===== config.mk =====
export PLATFORM = asap7
export DESIGN_NAME = forwarding_stall_unit
export DESIGN_NICKNAME = d
export VERILOG_FILES = /design/src/rtl/forwarding_stall_unit.sv
export SDC_FILE = /design/constraint.sdc
export NUM_CORES = 1
export LEC_CHECK = 0
export BUFFER_PORTS_ARGS = -buffer_cell BUFx2_ASAP7_75t_R
export CORE_AREA = 1 1 14.5 14.7
export CORNER = WC
export DETAILED_ROUTE_END_ITERATION = 16
export DIE_AREA = 0 0 15.5 15.7
export PLACE_DENSITY = 0.8
export SYNTH_ARGS = -nofsm -noshare
export SYNTH_HDL_FRONTEND = slang
export SYNTH_SLANG_ARGS = --single-unit

===== constraint.sdc =====
# times in ps, capacitances in fF
create_clock -name i_clk -period 500 [get_ports i_clk]
set_input_delay 25 -clock i_clk [delete_from_list [all_inputs] [get_ports i_clk]]
set_output_delay 25 -clock i_clk [all_outputs]
set_load 1 [all_outputs]

===== src/rtl/forwarding_stall_unit.sv =====
// EX-stage operand forwarding with freeze hold registers and a load-use stall FSM.
// Select codes: 000 ID/EX, 001 EX/MEM, 010 MEM/WB, 100 hold register.
module forwarding_stall_unit #(
    parameter int BITS_SIZE          = 32,
    parameter int BITS_REG           = 5,
    parameter int BITS_CORTOCIRCUITO = 3,
    parameter int LOAD_STALL_CYCLES  = 1
) (
    input  logic                          i_clk,
    input  logic                          i_reset,
    input  logic                          i_freeze,
    input  logic [BITS_REG-1:0]           i_ifid_rs,
    input  logic [BITS_REG-1:0]           i_ifid_rt,
    input  logic [BITS_REG-1:0]           i_idex_rs,
    input  logic [BITS_REG-1:0]           i_idex_rt,
    input  logic                          i_idex_memread,
    input  logic [BITS_SIZE-1:0]          i_idex_register1,
    input  logic [BITS_SIZE-1:0]          i_idex_register2,
    input  logic [BITS_REG-1:0]           i_exmem_rd,
    input  logic                          i_exmem_regwrite,
    input  logic [BITS_SIZE-1:0]          i_exmem_register,
    input  logic [BITS_REG-1:0]           i_memwb_rd,
    input  logic                          i_memwb_regwrite,
    input  logic [BITS_SIZE-1:0]          i_memwb_register,
    output logic [BITS_CORTOCIRCUITO-1:0] o_corto_register_A,
    output logic [BITS_CORTOCIRCUITO-1:0] o_corto_register_B,
    output logic [BITS_SIZE-1:0]          o_mux_alu_a,
    output logic [BITS_SIZE-1:0]          o_mux_alu_b,
    output logic                          o_stall
);

    localparam logic [BITS_CORTOCIRCUITO-1:0] SEL_IDEX  = BITS_CORTOCIRCUITO'(0);
    localparam logic [BITS_CORTOCIRCUITO-1:0] SEL_EXMEM = BITS_CORTOCIRCUITO'(1);
    localparam logic [BITS_CORTOCIRCUITO-1:0] SEL_MEMWB = BITS_CORTOCIRCUITO'(2);
    localparam logic [BITS_CORTOCIRCUITO-1:0] SEL_HOLD  = BITS_CORTOCIRCUITO'(4);
    localparam logic [1:0] STALL_LOAD = 2'(LOAD_STALL_CYCLES - 1);

    typedef enum logic {IDLE, STALL} state_t;

    state_t                 state_q, state_d;
    logic [1:0]             cnt_q, cnt_d;
    logic [BITS_SIZE-1:0]   hold_a_q, hold_a_d, hold_b_q, hold_b_d;
    logic                   hold_valid_q, hold_valid_d;
    logic                   freeze_d_q, freeze_d_d;

    logic [BITS_CORTOCIRCUITO-1:0] norm_sel_a, norm_sel_b;
    logic [BITS_SIZE-1:0]          norm_a, norm_b;
    logic                          exmem_fwd_a, exmem_fwd_b, memwb_fwd_a, memwb_fwd_b;
    logic                          use_hold, hazard;

    // Normal forwarding select: EX/MEM beats MEM/WB, register 0 never forwarded
    always_comb begin
        exmem_fwd_a = i_exmem_regwrite && (i_exmem_rd != '0) && (i_exmem_rd == i_idex_rs);
        exmem_fwd_b = i_exmem_regwrite && (i_exmem_rd != '0) && (i_exmem_rd == i_idex_rt);
        memwb_fwd_a = i_memwb_regwrite && (i_memwb_rd != '0) && (i_memwb_rd == i_idex_rs);
        memwb_fwd_b = i_memwb_regwrite && (i_memwb_rd != '0) && (i_memwb_rd == i_idex_rt);
        norm_sel_a  = SEL_IDEX;
        norm_a      = i_idex_register1;
        norm_sel_b  = SEL_IDEX;
        norm_b      = i_idex_register2;
        if (exmem_fwd_a) begin
            norm_sel_a = SEL_EXMEM;
            norm_a     = i_exmem_register;
        end else if (memwb_fwd_a) begin
            norm_sel_a = SEL_MEMWB;
            norm_a     = i_memwb_register;
        end
        if (exmem_fwd_b) begin
            norm_sel_b = SEL_EXMEM;
            norm_b     = i_exmem_register;
        end else if (memwb_fwd_b) begin
            norm_sel_b = SEL_MEMWB;
            norm_b     = i_memwb_register;
        end
    end

    // Output mux: held operands only once the capture edge has passed
    always_comb begin
        use_hold           = i_freeze && hold_valid_q;
        o_corto_register_A = use_hold ? SEL_HOLD : norm_sel_a;
        o_corto_register_B = use_hold ? SEL_HOLD : norm_sel_b;
        o_mux_alu_a        = use_hold ? hold_a_q : norm_a;
        o_mux_alu_b        = use_hold ? hold_b_q : norm_b;
    end

    // Hold register capture on the first freeze cycle, released when unfrozen
    always_comb begin
        freeze_d_d   = i_freeze;
        hold_a_d     = hold_a_q;
        hold_b_d     = hold_b_q;
        hold_valid_d = hold_valid_q;
        if (i_freeze && !freeze_d_q) begin
            hold_a_d     = norm_a;
            hold_b_d     = norm_b;
            hold_valid_d = 1'b1;
        end else if (!i_freeze) begin
            hold_valid_d = 1'b0;
        end
    end

    // Load-use stall FSM; frozen cycles neither count down nor detect hazards
    always_comb begin
        hazard  = i_idex_memread && (i_idex_rt != '0) &&
                  ((i_idex_rt == i_ifid_rs) || (i_idex_rt == i_ifid_rt));
        state_d = state_q;
        cnt_d   = cnt_q;
        o_stall = 1'b0;
        case (state_q)
            IDLE: begin
                o_stall = hazard && !i_freeze;
                if (o_stall && (LOAD_STALL_CYCLES > 1)) begin
                    state_d = STALL;
                    cnt_d   = STALL_LOAD;
                end
            end
            STALL: begin
                o_stall = 1'b1;
                if (!i_freeze) begin
                    if (cnt_q == 2'd1) begin
                        state_d = IDLE;
                        cnt_d   = 2'd0;
                    end else begin
                        cnt_d = cnt_q - 2'd1;
                    end
                end
            end
            default: state_d = IDLE;
        endcase
    end

    // State registers with synchronous reset
    always_ff @(posedge i_clk) begin
        if (i_reset) begin
            state_q      <= IDLE;
            cnt_q        <= 2'd0;
            hold_a_q     <= '0;
            hold_b_q     <= '0;
            hold_valid_q <= 1'b0;
            freeze_d_q   <= 1'b0;
        end else begin
            state_q      <= state_d;
            cnt_q        <= cnt_d;
            hold_a_q     <= hold_a_d;
            hold_b_q     <= hold_b_d;
            hold_valid_q <= hold_valid_d;
            freeze_d_q   <= freeze_d_d;
        end
    end

endmodule


-- After elaboration in Yosys (flattened, before gate mapping)
Index checks and enable logic that the tools add are counted.
- flip-flop bits (word level): 69
- bits in latches: 0
- bits in writable memories: 0
- ROM bits: 0
- input port bits: 164
- output and inout port bits: 71
- logic and storage cells: 54
- memories: 0
- add/subtract/negate cells: 1
- multiply operators: 0
- divide/modulo/power cells: 0
- $lt $le $gt $ge: 0
- equality and inequality tests: 8
- shift-type cells: 0
- multiplexer cells: 18
- bitwise logic cells: 2
- reduce and logical (&&, ||, !) cells: 19
- operators by type and width (kind ; count):
    32-bit two-way mux ; 6
    5-bit == test ; 6
    5-bit nonzero test ; 3
    1-bit logical AND ; 11
    2-bit two-way mux ; 5
    3-bit two-way mux ; 2
    1-bit two-way mux ; 4
    2-bit by 1-bit == test with 1-bit output (second input constant) ; 1
    1-bit zero test ; 2
    2-bit by 1-bit inequality test with 1-bit output (second input constant) ; 1
    1-bit inverter ; 2
    1-bit case mux with 2 select lines ; 1
    2-bit AND reduction ; 1
    2-bit OR reduction ; 1
    2-bit by 1-bit subtractor with 2-bit output (second input constant) ; 1
    1-bit logical OR ; 1

-- Logic depth before layout (Yosys ltp)
Gate-level depths: netlist of run 1.
- depth after elaboration: 6
- gate-level depth with buffers: 8
- depth with buffers taken out: 5

-- Worst setup path after synthesis of run 1
No wires, ideal clock.
- path type: input to output
- start point: input i_idex_rt[1]
- end point: output o_mux_alu_b[10]
- arrival: 366.4 ps
- data required time: 475.0 ps
- setup slack: 108.6 ps
- stages: 8
- path buffers: 3
- cell sequence: XOR2x2 > OR5x1 > OR2x2 > BUFx6f > BUFx4f > OA21x2 > AO32x1 > BUFx2
- word-level cells in the longest chain between the ends: 5
- elaborated cells on any way between the ends: 7
- those cells by class: 2 x eq/ne; 3 x mux; 2 x reduce/logical
- RTL lines (element ; line ; RTL):
    from (decl) ; 15 ; input logic [BITS_REG-1:0] i_idex_rt,
    5-bit == test ; 56 ; memwb_fwd_b = i_memwb_regwrite && (i_memwb_rd != '0) && (i_memwb_rd == i_idex_rt);
    1-bit logical AND ; 56 ;
    32-bit two-way mux ; 71 ; end else if (memwb_fwd_b) begin
    32-bit two-way mux * ; 68 ; if (exmem_fwd_b) begin
    32-bit two-way mux * ; 83 ; o_mux_alu_b = use_hold ? hold_b_q : norm_b;
    to (decl) ; 28 ; output logic [BITS_SIZE-1:0] o_mux_alu_b,
Every way passes the cells marked *; elsewhere a longest branch is shown, timed or not.

-- Worst setup path in the final report of run 1
- start point: register hold_valid_q
- end point: output o_mux_alu_a[17]
- word-level cells in the longest chain between the ends: 2
- RTL lines (element ; line ; RTL):
    from (decl) ; 43 ; logic hold_valid_q, hold_valid_d;
    from (signal assigned) ; 145 ; hold_valid_q <= hold_valid_d;
    1-bit logical AND ; 79 ; use_hold = i_freeze && hold_valid_q;
    32-bit two-way mux ; 82 ; o_mux_alu_a = use_hold ? hold_a_q : norm_a;
    to (decl) ; 27 ; output logic [BITS_SIZE-1:0] o_mux_alu_a,
Every way passes these cells.

==> summary.txt, run 1 <==
Critical path
  – Worst Setup End Kind: output port
  – Critical Path Source Type: register
  – Worst endpoint required time: 475 ps
  – Class of the most critical setup path: reg -> out
  – Top fanout value on the critical path: 34
  – Arrival time at the worst endpoint: 451 ps

Placed design
  – Final weighted congestion in routability-driven placement: 0.584
  – Total placed instance area: 101 um^2
  – IO Port Bufs: 234
  – Placed wire-length estimate after detailed placement: 1730 um

GRT
  – Grt ovf: 0
  – GR Util All Layers: 11.8%
  – Wire length of the first global-routing pass: 3750 um
  – Largest net degree at the start of global routing: 66
  – Vias in the first global route: 7,670

Timing
  – Final period demand of the worst path: 476 ps
  – Minimum hold slack: 14.1 ps
  – Final max-slew violation count: 0
  – Final-report setup violation count: 0
  – Max Fclk: 2.10 GHz
  – Final hold violations: 0
  – Worst clock skew: 4.70 ps
  – Setup total negative slack: 0 ps
  – Slew at the pin with the worst max-slew slack: 243 ps
  – Fin crit share: 95.2%
  – Max transition margin: 24.1%
  – Unrepaired setup endpoints after global routing: no

Routing
  – Wirelength, routed: 2430 um
  – Routed length per placed instance: 2.43 um
  – Sum of routed wire segments on M2: 782 um
  – Number of vias in the routed layout: 8,368
  – Antenna Violating Nets Remaining: 0
  – Final routed DRC violation total: 0
  – M4 WL: 407 um
  – Iteration-0 DRC count of the detailed router: 295
  – Length of the first detailed-routing pass in iterations: 4
  – Via/cell ratio: 8.39
  – M3 Wirelength: 1080 um

Power
  – Total net switching power: 106 uW
  – Net Sw Frac: 29.2%
  – Leak: 1190 nW
  – Sequential power share: 40.7%
  – Internal power: 254 uW
  – Part of the total power dissipated in the clock network: 24.6%
  – Share of power burned in combinational logic: 34.6%
  – Worst IR drop on VDD: 1.02 mV
  – Power per unit of standard cell area: 3510 nW/um^2

Final layout
  – NumNets Final: 1,057
  – Area growth from synthesis to layout: 7.60%
  – N_diodes: 0
  – Most frequent cells in the layout: BUFx2_ASAP7_75t_R, DFFHQNx1_ASAP7_75t_R, INVx1_ASAP7_75t_R
  – Number of filler cells placed in the layout: 978
  – Leading cell type in the layout, fill and taps excluded: BUFx2_ASAP7_75t_R
  – Layout cell share with drive strength beyond 1: 53.3%
  – Final Instance Area: 103 um^2

Logic synthesis
  – Sequential cell area fraction in the yosys report: 21.0%
  – Synthesized-area fraction occupied by adder cells: 0%
  – Number of flip-flops and latches in the synthesized netlist: 69
  – Synthesized cell area: 95.6 um^2
  – Number of warning messages in the yosys log: 1
  – Async set-or-reset flop fraction in the synthesized netlist: 0%
  – Complex-gate fraction of the synthesized area: 40.4%
  – Fraction of synthesized cell area in xor and xnor cells: 5.20%
  – Cell variety after synth: 26
  – Ys flop type: DFFHQNx1_ASAP7_75t_R
  – Avg Inst Size Synth: 0.114 um^2
  – Synthesized net count: 1,002
  – Simple-gate portion of the synthesized area: 12.5%
  – Largest family of logic cells by synthesized area: compound AO/OA/AOI/OAI gates
  – Mapped Cells: 838

Clock tree
  – CTS tree: built
  – Count of hold-fix buffers inserted at cts: 0
  – Max Root-Sink Buffers: 2
  – Number of buffers added by the clock tree synthesis step: 9
  – CTS clk-pin slew, worst paths: 34 ps
  – Clock sink count: 69
  – Worst-skew pair later-pin latency: 90 ps
  – Number of cells upsized or downsized after cts: 0
  – Number of buffers inserted by post-CTS setup repair: 0
  – # H-tree levels: 3
  – Clk root buf: BUFx4_ASAP7_75t_R

Die
  – Ports: 235
  – Chip width: 15.5 um
  – Initial core utilization: 52.7%
  – Core Box Area: 182 um^2
  – Standard-cell row count: 50
  – Die Y: 15.7 um
  – Total die area: 243 um^2

Job
  – Maximum capacitance violations: 0

Min path
  – Type of the most critical hold path: in -> reg

Outcome
  – Status: finished, final reports clean
path summary, 6_finish.rpt:
path	startpoint	slack [ps]	end	cells after the start
max reg2reg	freeze_d_q$_SDFF_PP0_	121	hold_a_q[16]$_SDFFE_PP0P_	4
min	i_exmem_register[31]	14	hold_b_q[31]$_SDFFE_PP0P_	3
max	hold_valid_q$_SDFFE_PP0P_	24	o_mux_alu_a[17]	6
min reg2reg	state_q$_SDFF_PP0_	98	state_q$_SDFF_PP0_	1
layout make-up:
| cell class | instances | area (um^2) | area share, % |
|---|---|---|---|
| timing repair buffer | 260 | 19.7 | 19.1 |
| inverter | 68 | 2.99 | 2.91 |
| clock buffer | 15 | 1.66 | 1.62 |
| sequential | 69 | 20.1 | 19.6 |
| tap | 100 | 2.92 | 2.83 |
| multi-input combinational | 485 | 55.5 | 54.0 |
per-stage QoR:
step                std cells  power [mW]  utilization [%]  setup WS, ps
floorplan                 838       0.257                -           109
CTS                       997       0.362             56.7          31.8
detailed placement        982       0.276             55.8          40.3
finish                    997       0.361             56.7          24.0
global placement          982       0.275             55.8          37.9
global route              997       0.373             56.7          6.74
state kept, by name (all words and copies together) (netlist names):
name,count
hold_a_q,32
freeze_d_q,1
state_q,1
hold_valid_q,1
cnt_q,2
hold_b_q,32
power by group through the flow:
stage / Sequential (mW) / Clock [mW] / Combinational (mW)
after global routing: 0.148 / 0.0946 / 0.131
after detailed placement: 0.152 / 0 / 0.124
after CTS: 0.147 / 0.0900 / 0.125
after floorplan: 0.151 / 0 / 0.107
final: 0.147 / 0.0890 / 0.125
after global placement: 0.152 / 0 / 0.124
synth_stat cells, drive strengths merged, types with 2 or more instances:
library cell,number,share of area [%]
AND3,2,0.18
DFFHQN,69,21
OA21,65,6.9
AND4,4,0.43
XNOR2,21,3.5
NAND2,5,0.46
BUF,216,18
AOI21,65,7.9
AO32,64,7.8
XOR2,10,1.7
OR5,5,0.61
OR3,64,5.9
NOR2,4,0.37
AND5,2,0.24
OA211,64,7.8
NAND3,2,0.34
OR2,4,0.37
AO221,64,9.8
AND2,38,3.5
INV,68,3.1
worst max-delay path: stages (launching register included):
cell                  delay (ps)
DFFHQNx1_ASAP7_75t_R          83
INVx2_ASAP7_75t_R             16
NAND2x1_ASAP7_75t_R           63
BUFx6f_ASAP7_75t_R            70
OA21x2_ASAP7_75t_R            46
AO32x1_ASAP7_75t_R            37
BUFx2_ASAP7_75t_R             32
per-layer routing:
layer | part of all wire, % | track usage (%)
M7 | 0 | 0
M6 | 0 | 0
M5 | 6.2 | 4.73
M4 | 17 | 5.29
M3 | 45 | 22.3
M2 | 32 | 25.4
cell families after synthesis:
family | count (synthesis)
AO/OA/AOI/OAI | 323
buffers and inverters | 284
AND/OR/NAND/NOR | 131
flip-flops | 69
XOR/XNOR | 31
Note: power is estimated with default switching activity, not from simulation.
==> run 2, diff against run 1 <==
==> config.mk (replaced) <==
export PLATFORM = asap7
export DESIGN_NAME = forwarding_stall_unit
export DESIGN_NICKNAME = d
export VERILOG_FILES = /design/src/rtl/forwarding_stall_unit.sv
export SDC_FILE = /design/constraint.sdc
export NUM_CORES = 1
export LEC_CHECK = 0
export CORE_AREA = 1 1 13.8 14
export CORNER = WC
export DETAILED_ROUTE_END_ITERATION = 16
export DIE_AREA = 0 0 14.8 15
export DONT_BUFFER_PORTS = 1
export PLACE_DENSITY = 0.75
export RECOVER_POWER = 100
export SYNTH_ARGS = -nofsm -noshare
export SYNTH_HDL_FRONTEND = slang
export SYNTH_SLANG_ARGS = --single-unit
==> summary.txt, run 2 (synthesis results as in run 1) <==
Timing
  – Fin crit share: 90.9% (-4.3 points)
  – Worst clock skew: 6.26 ps (+1.56 ps)
  – Final max-slew violation count: 69 (+69)
  – Final-report setup violation count: 0 (unchanged)
  – Final period demand of the worst path: 455 ps (-21.3 ps)
  – Unrepaired setup endpoints after global routing: no
  – Final hold violations: 0 (unchanged)
  – Final setup margin: 45.3 ps (+21.3 ps)
  – Slew at the pin with the worst max-slew slack: 681 ps (+438 ps)
  – Max Fclk: 2.20 GHz (+4.7%)
  – Max transition margin: -113% (-140 points)
  – Setup total negative slack: 0 ps (unchanged)

GRT
  – Vias in the first global route: 7,260 (-5.3%)
  – Grt ovf: 0 (unchanged)
  – GR Util All Layers: 13.3% (+1.5 points)
  – Largest net degree at the start of global routing: 97 (+47%)
  – Wire length of the first global-routing pass: 3780 um (+0.91%)

Die
  – Chip width: 14.8 um (-4.5%)
  – Standard-cell row count: 47 (-6.0%)
  – Die Y: 15 um (-4.5%)
  – Core Box Area: 162 um^2 (-11%)
  – Ports: 235 (unchanged)
  – Total die area: 222 um^2 (-8.8%)
  – Initial core utilization: 59.1% (+6.4 points)

Clock tree
  – Clock sink count: 69 (unchanged)
  – # H-tree levels: 3 (unchanged)
  – Count of hold-fix buffers inserted at cts: 100 (+100)
  – Max Root-Sink Buffers: 2 (unchanged)
  – CTS clk-pin slew, worst paths: 35 ps (about the same)
  – Number of buffers added by the clock tree synthesis step: 9 (unchanged)
  – Number of buffers inserted by post-CTS setup repair: 0 (unchanged)
  – Clk root buf: BUFx4_ASAP7_75t_R
  – CTS tree: built
  – Worst-skew pair later-pin latency: 93 ps (+3 ps)

Routing
  – Via/cell ratio: 9.42 (+12%)
  – Number of vias in the routed layout: 8,022 (-4.1%)
  – Length of the first detailed-routing pass in iterations: 4 (unchanged)
  – Iteration-0 DRC count of the detailed router: 316 (+7.1%)
  – Wirelength, routed: 2520 um (+4.0%)
  – Final routed DRC violation total: 0 (unchanged)
  – Routed length per placed instance: 2.96 um (+22%)
  – Antenna Violating Nets Remaining: 0 (unchanged)

Final layout
  – Most frequent cells in the layout: BUFx2_ASAP7_75t_R, DFFHQNx1_ASAP7_75t_R, INVx1_ASAP7_75t_R
  – N_diodes: 0 (unchanged)
  – Area growth from synthesis to layout: -3.26%
  – NumNets Final: 917 (-13%)
  – Registers with the most flip-flops: hold_a_q x32, hold_b_q x32, cnt_q x2
  – Final Instance Area: 92.5 um^2 (-10%)
  – Layout cell share with drive strength beyond 1: 44.7% (-8.6 points)
  – Leading cell type in the layout, fill and taps excluded: BUFx2_ASAP7_75t_R

Power
  – Share of power burned in combinational logic: 29.7% (-4.9 points)
  – Part of the total power dissipated in the clock network: 29.1% (+4.5 points)
  – Worst IR drop on VDD: 1.31 mV (+29%)
  – Internal power: 256 uW (+0.43%)
  – Power per unit of standard cell area: 3860 nW/um^2 (+9.9%)
  – Total net switching power: 100 uW (-5.0%)
  – Net Sw Frac: 28.1% (-1.1 points)
  – Sequential power share: 41.2% (+0.5 points)
  – Leak: 1060 nW (-11%)

Critical path
  – Cell count of the worst reg-to-reg path: 5 (+1)
  – Arrival time at the worst endpoint: 430 ps (-21 ps)
  – Class of the most critical setup path: reg -> out
  – Critical path buffer and inverter count: 2 (-1)
  – Critical Path Stages: 5 (-1)
  – Worst endpoint required time: 475 ps (about the same)
  – Cell class contributing the biggest share of worst-path delay: buffers and inverters
  – Worst Setup End Kind: output port
  – Critical Path Source Type: register
  – Cell chain of the critical path: INVx2 > NAND2x1 > BUFx5 > OA21x2 > AO32x1
  – Cell with the largest stage delay on the worst path: BUFx5_ASAP7_75t_R
  – Largest incremental delay on the critical path: 90 ps (+8 ps)
  – Top fanout value on the critical path: 69 (+100%)

Min path
  – Type of the most critical hold path: in -> reg
  – Hold Path Depth: 4 (+1)

Job
  – Maximum capacitance violations: 0 (unchanged)

Outcome
  – Status: finished with violations
  – Violations in the final reports: slew limit

Placed design
  – Placed wire-length estimate after detailed placement: 1640 um (-5.4%)
  – Post-placement setup slack: 106 ps (+65.7 ps)
  – IO Port Bufs: 0 (-100%)
  – Final weighted congestion in routability-driven placement: 0.597 (+2.2%)
  – Total placed instance area: 83.0 um^2 (-18%)
==> run 2: metal layers <==
metal | track usage [%] | wire length (um)
M2 | 28.3 | 717
M6 | 0 | 0
M3 | 24.8 | 1150
M4 | 6.55 | 486
M5 | 5.82 | 171
M7 | 0 | 0
==> run 2: worst min-delay path: cells and delay by family <==
family / cells / cell delay, ps
buffers and inverters: 1 / 24
AOI/OAI and AO/OA: 1 / 14
and+or+nand+nor: 2 / 57
==> run 2: final cells by class <==
| class | count | area, um^2 |
|---|---|---|
| Fill cell | 785 | 69.2 |
| Sequential cell | 69 | 20.1 |
| Timing Repair Buffer | 120 | 9.13 |
| Inverter | 68 | 2.99 |
| Clock buffer | 15 | 1.92 |
| Clock inverter | 1 | 0.0729 |
| Multi-Input combinational cell | 485 | 55.5 |
| Tap cell | 94 | 2.74 |
==> run 2: power groups by stage <==
stage          registers [mW]  clock network (mW)  logic, mW
2_1_floorplan           0.151                   0      0.107
3_3_place_gp            0.151                   0     0.0816
3_5_place_dp            0.152                   0     0.0831
4_1_cts                 0.147               0.104      0.101
5_1_grt                 0.147               0.108      0.110
6_report                0.147               0.104      0.106
==> run 2: through the flow <==
stage / hold WS, ps / instances / total power, mW / util [%]
2_1_floorplan: 72.2 / 838 / 0.257 / -
3_3_place_gp: 33.3 / 734 / 0.233 / 51.4
3_5_place_dp: 34.1 / 734 / 0.235 / 51.4
4_1_cts: 0.913 / 850 / 0.352 / 57.2
5_1_grt: 0.466 / 852 / 0.365 / 57.2
6_report: 5.35 / 852 / 0.357 / 57.2
==> run 2: path summary, 6_finish.rpt <==
path                                                start                   endpoint  slack [ps]
worst min register to register         state_q$_SDFF_PP0_         state_q$_SDFF_PP0_          92
worst max-delay path            hold_valid_q$_SDFFE_PP0P_            o_mux_alu_b[17]          45
worst max register to register      freeze_d_q$_SDFF_PP0_  hold_a_q[14]$_SDFFE_PP0P_          60
worst min-delay path                             i_freeze      cnt_q[0]$_SDFFE_PP0P_           5
==> run 3, diff against run 2 <==
--- a/config.mk
+++ b/config.mk
@@ -10,8 +10,9 @@
 export DETAILED_ROUTE_END_ITERATION = 16
 export DIE_AREA = 0 0 14.8 15
 export DONT_BUFFER_PORTS = 1
-export PLACE_DENSITY = 0.75
+export PLACE_DENSITY_LB_ADDON = 0.25
 export RECOVER_POWER = 100
+export SETUP_SLACK_MARGIN = 5.0
 export SYNTH_ARGS = -nofsm -noshare
 export SYNTH_HDL_FRONTEND = slang
 export SYNTH_SLANG_ARGS = --single-unit
==> constraint.sdc (replaced) <==
# times in ps, capacitances in fF
create_clock -name i_clk -period 504 [get_ports i_clk]
set_input_delay 25.2 -clock i_clk [delete_from_list [all_inputs] [get_ports i_clk]]
set_output_delay 25.2 -clock i_clk [all_outputs]
set_load 1 [all_outputs]
==> summary.txt, run 3 (synthesis results as in run 1) <==
Timing
  – Max transition margin: -110% (+2.9 points)
  – Slew at the pin with the worst max-slew slack: 672 ps (-9.15 ps)
  – Final period demand of the worst path: 459 ps
  – Max Fclk: 2.18 GHz
  – Final max-slew violation count: 69 (unchanged)
  – Worst clock skew: 6.15 ps (-0.113 ps)
  – Final hold violations: 0 (unchanged)
  – Fin crit share: 91.1%
  – Setup total negative slack: 0 ps (unchanged)
  – Unrepaired setup endpoints after global routing: no
  – Final-report setup violation count: 0 (unchanged)

GRT
  – GR Util All Layers: 13.2% (-0.057 points)
  – Wire length of the first global-routing pass: 3770 um (-0.34%)
  – Largest net degree at the start of global routing: 70 (-28%)
  – Grt ovf: 0 (unchanged)
  – Vias in the first global route: 7,365 (+1.4%)

Job
  – Maximum capacitance violations: 0 (unchanged)

Power
  – Leak: 1060 nW (+0.43%)
  – Power per unit of standard cell area: 3870 nW/um^2 (+0.35%)
  – Worst IR drop on VDD: 1.43 mV (+9.2%)

Clock tree
  – Number of buffers added by the clock tree synthesis step: 9 (unchanged)
  – Max Root-Sink Buffers: 2 (unchanged)
  – Clk root buf: BUFx4_ASAP7_75t_R
  – Count of hold-fix buffers inserted at cts: 101 (+1.0%)
  – CTS tree: built
  – CTS clk-pin slew, worst paths: 38 ps (+3 ps)
  – # H-tree levels: 3 (unchanged)
  – Number of buffers inserted by post-CTS setup repair: 0 (unchanged)
  – Clock sink count: 69 (unchanged)
  – Worst-skew pair later-pin latency: 92 ps (about the same)

Die
  – Standard-cell row count: 47 (unchanged)
  – Core Box Area: 162 um^2 (unchanged)
  – Total die area: 222 um^2 (unchanged)
  – Ports: 235 (unchanged)
  – Chip width: 14.8 um (unchanged)
  – Initial core utilization: 59.1% (unchanged)
  – Die Y: 15 um (unchanged)

Placed design
  – Placed wire-length estimate after detailed placement: 1600 um (-2.0%)
  – Number of cells after detailed placement: 734 (unchanged)
  – Final weighted congestion in routability-driven placement: 0.585 (-2.0%)
  – IO Port Bufs: 0 (unchanged)

Min path
  – Type of the most critical hold path: in -> reg

Critical path
  – Worst endpoint required time: 479 ps (+4 ps)
  – Cell with the largest stage delay on the worst path: BUFx5_ASAP7_75t_R
  – Arrival time at the worst endpoint: 434 ps (+4 ps)
  – Class of the most critical setup path: reg -> out
  – Top fanout value on the critical path: 69 (unchanged)
  – Critical Path Source Type: register
  – Cell chain of the critical path: INVx2 > NAND2x1 > BUFx5 > OA21x2 > AO32x1
  – Worst Setup End Kind: output port
  – Largest incremental delay on the critical path: 91 ps (about the same)

Routing
  – Via/cell ratio: 9.43 (+0.10%)
  – Iteration-0 DRC count of the detailed router: 301 (-4.7%)
  – Final routed DRC violation total: 0 (unchanged)
  – Wirelength, routed: 2520 um (-0.20%)
  – Number of vias in the routed layout: 8,049 (+0.34%)
  – Routed length per placed instance: 2.95 um (-0.43%)
  – Sum of routed wire segments on M2: 738 um (+2.9%)
  – M4 WL: 468 um (-3.7%)
  – Antenna Violating Nets Remaining: 0 (unchanged)
  – M3 Wirelength: 1130 um (-1.4%)
  – Length of the first detailed-routing pass in iterations: 4 (unchanged)

Final layout
  – Area growth from synthesis to layout: -3.05%
  – Non-filler instance count after layout: 854 (+0.23%)
  – Most frequent cells in the layout: BUFx2_ASAP7_75t_R, DFFHQNx1_ASAP7_75t_R, INVx1_ASAP7_75t_R
  – Registers with the most flip-flops: hold_a_q x32, hold_b_q x32, cnt_q x2
  – Number of filler cells placed in the layout: 840 (+7.0%)
  – N_diodes: 0 (unchanged)
  – Leading cell type in the layout, fill and taps excluded: BUFx2_ASAP7_75t_R
  – Layout cell share with drive strength beyond 1: 44.9% (+0.15 points)
  – NumNets Final: 919 (+0.22%)

Outcome
  – Status: finished with violations
  – Violations in the final reports: slew limit
-- run 3: critical path, delay by kind of cell, from the launching register on --
kind            cells  cell delay, ps
buf+inv             2             107
compound gates      2             104
flops               1              84
simple gates        1              18
-- run 3: final cells by class --
type,count,area (um^2),share of cell area (%)
multi-input combinational,485,55.5,59.9
clock buffer,13,1.88,2.03
inverter,68,2.99,3.22
clock inverter,3,0.248,0.267
timing repair buffer,122,9.20,9.93
tap,94,2.74,2.96
sequential,69,20.1,21.7
-- run 3: where the power goes --
group | switching (mW) | total (mW) | leakage (nW) | internal, mW
clock | 0.0497 | 0.108 | 39.0 | 0.0587
sequential | 0.00702 | 0.146 | 194 | 0.139
combinational | 0.0452 | 0.105 | 829 | 0.0587
-- run 3: metrics by stage --
| stage | util (%) | setup WS [ps] | hold slack, ps | total power, mW | instance area, um^2 |
|---|---|---|---|---|---|
| 6_report | 57.3 | 44.9 | 6.61 | 0.359 | 92.7 |
| 5_1_grt | 57.3 | 31.7 | 0.0142 | 0.369 | 92.7 |
| 4_1_cts | 57.2 | 60.2 | 2.01 | 0.355 | 92.6 |
| 3_5_place_dp | 51.3 | 99.3 | 35.1 | 0.233 | 83.0 |
| 3_3_place_gp | 51.3 | 99.9 | 34.3 | 0.231 | 83.0 |
| 2_1_floorplan | - | 112 | 72.4 | 0.255 | 95.6 |
-- run 3: final timing paths --
check	startpoint	to	slack [ps]	cells past startpoint
worst max-delay path	hold_valid_q$_SDFFE_PP0P_	o_mux_alu_a[13]	45	5
worst min register to register	state_q$_SDFF_PP0_	state_q$_SDFF_PP0_	96	1
worst min-delay path	i_exmem_register[11]	hold_a_q[11]$_SDFFE_PP0P_	7	3
worst max register to register	freeze_d_q$_SDFF_PP0_	hold_a_q[1]$_SDFFE_PP0P_	52	5
-- run 3: routing by layer --
metal  GRT usage (%)  vias to the layer above  share of wire, %
M1                 -                     2808                 -
M3              25.0                      932                45
M2              27.3                     4140                29
M7                 0                        -                 0
M6                 0                        0                 0
M4              6.67                      169                19
M5              6.12                        0               7.1
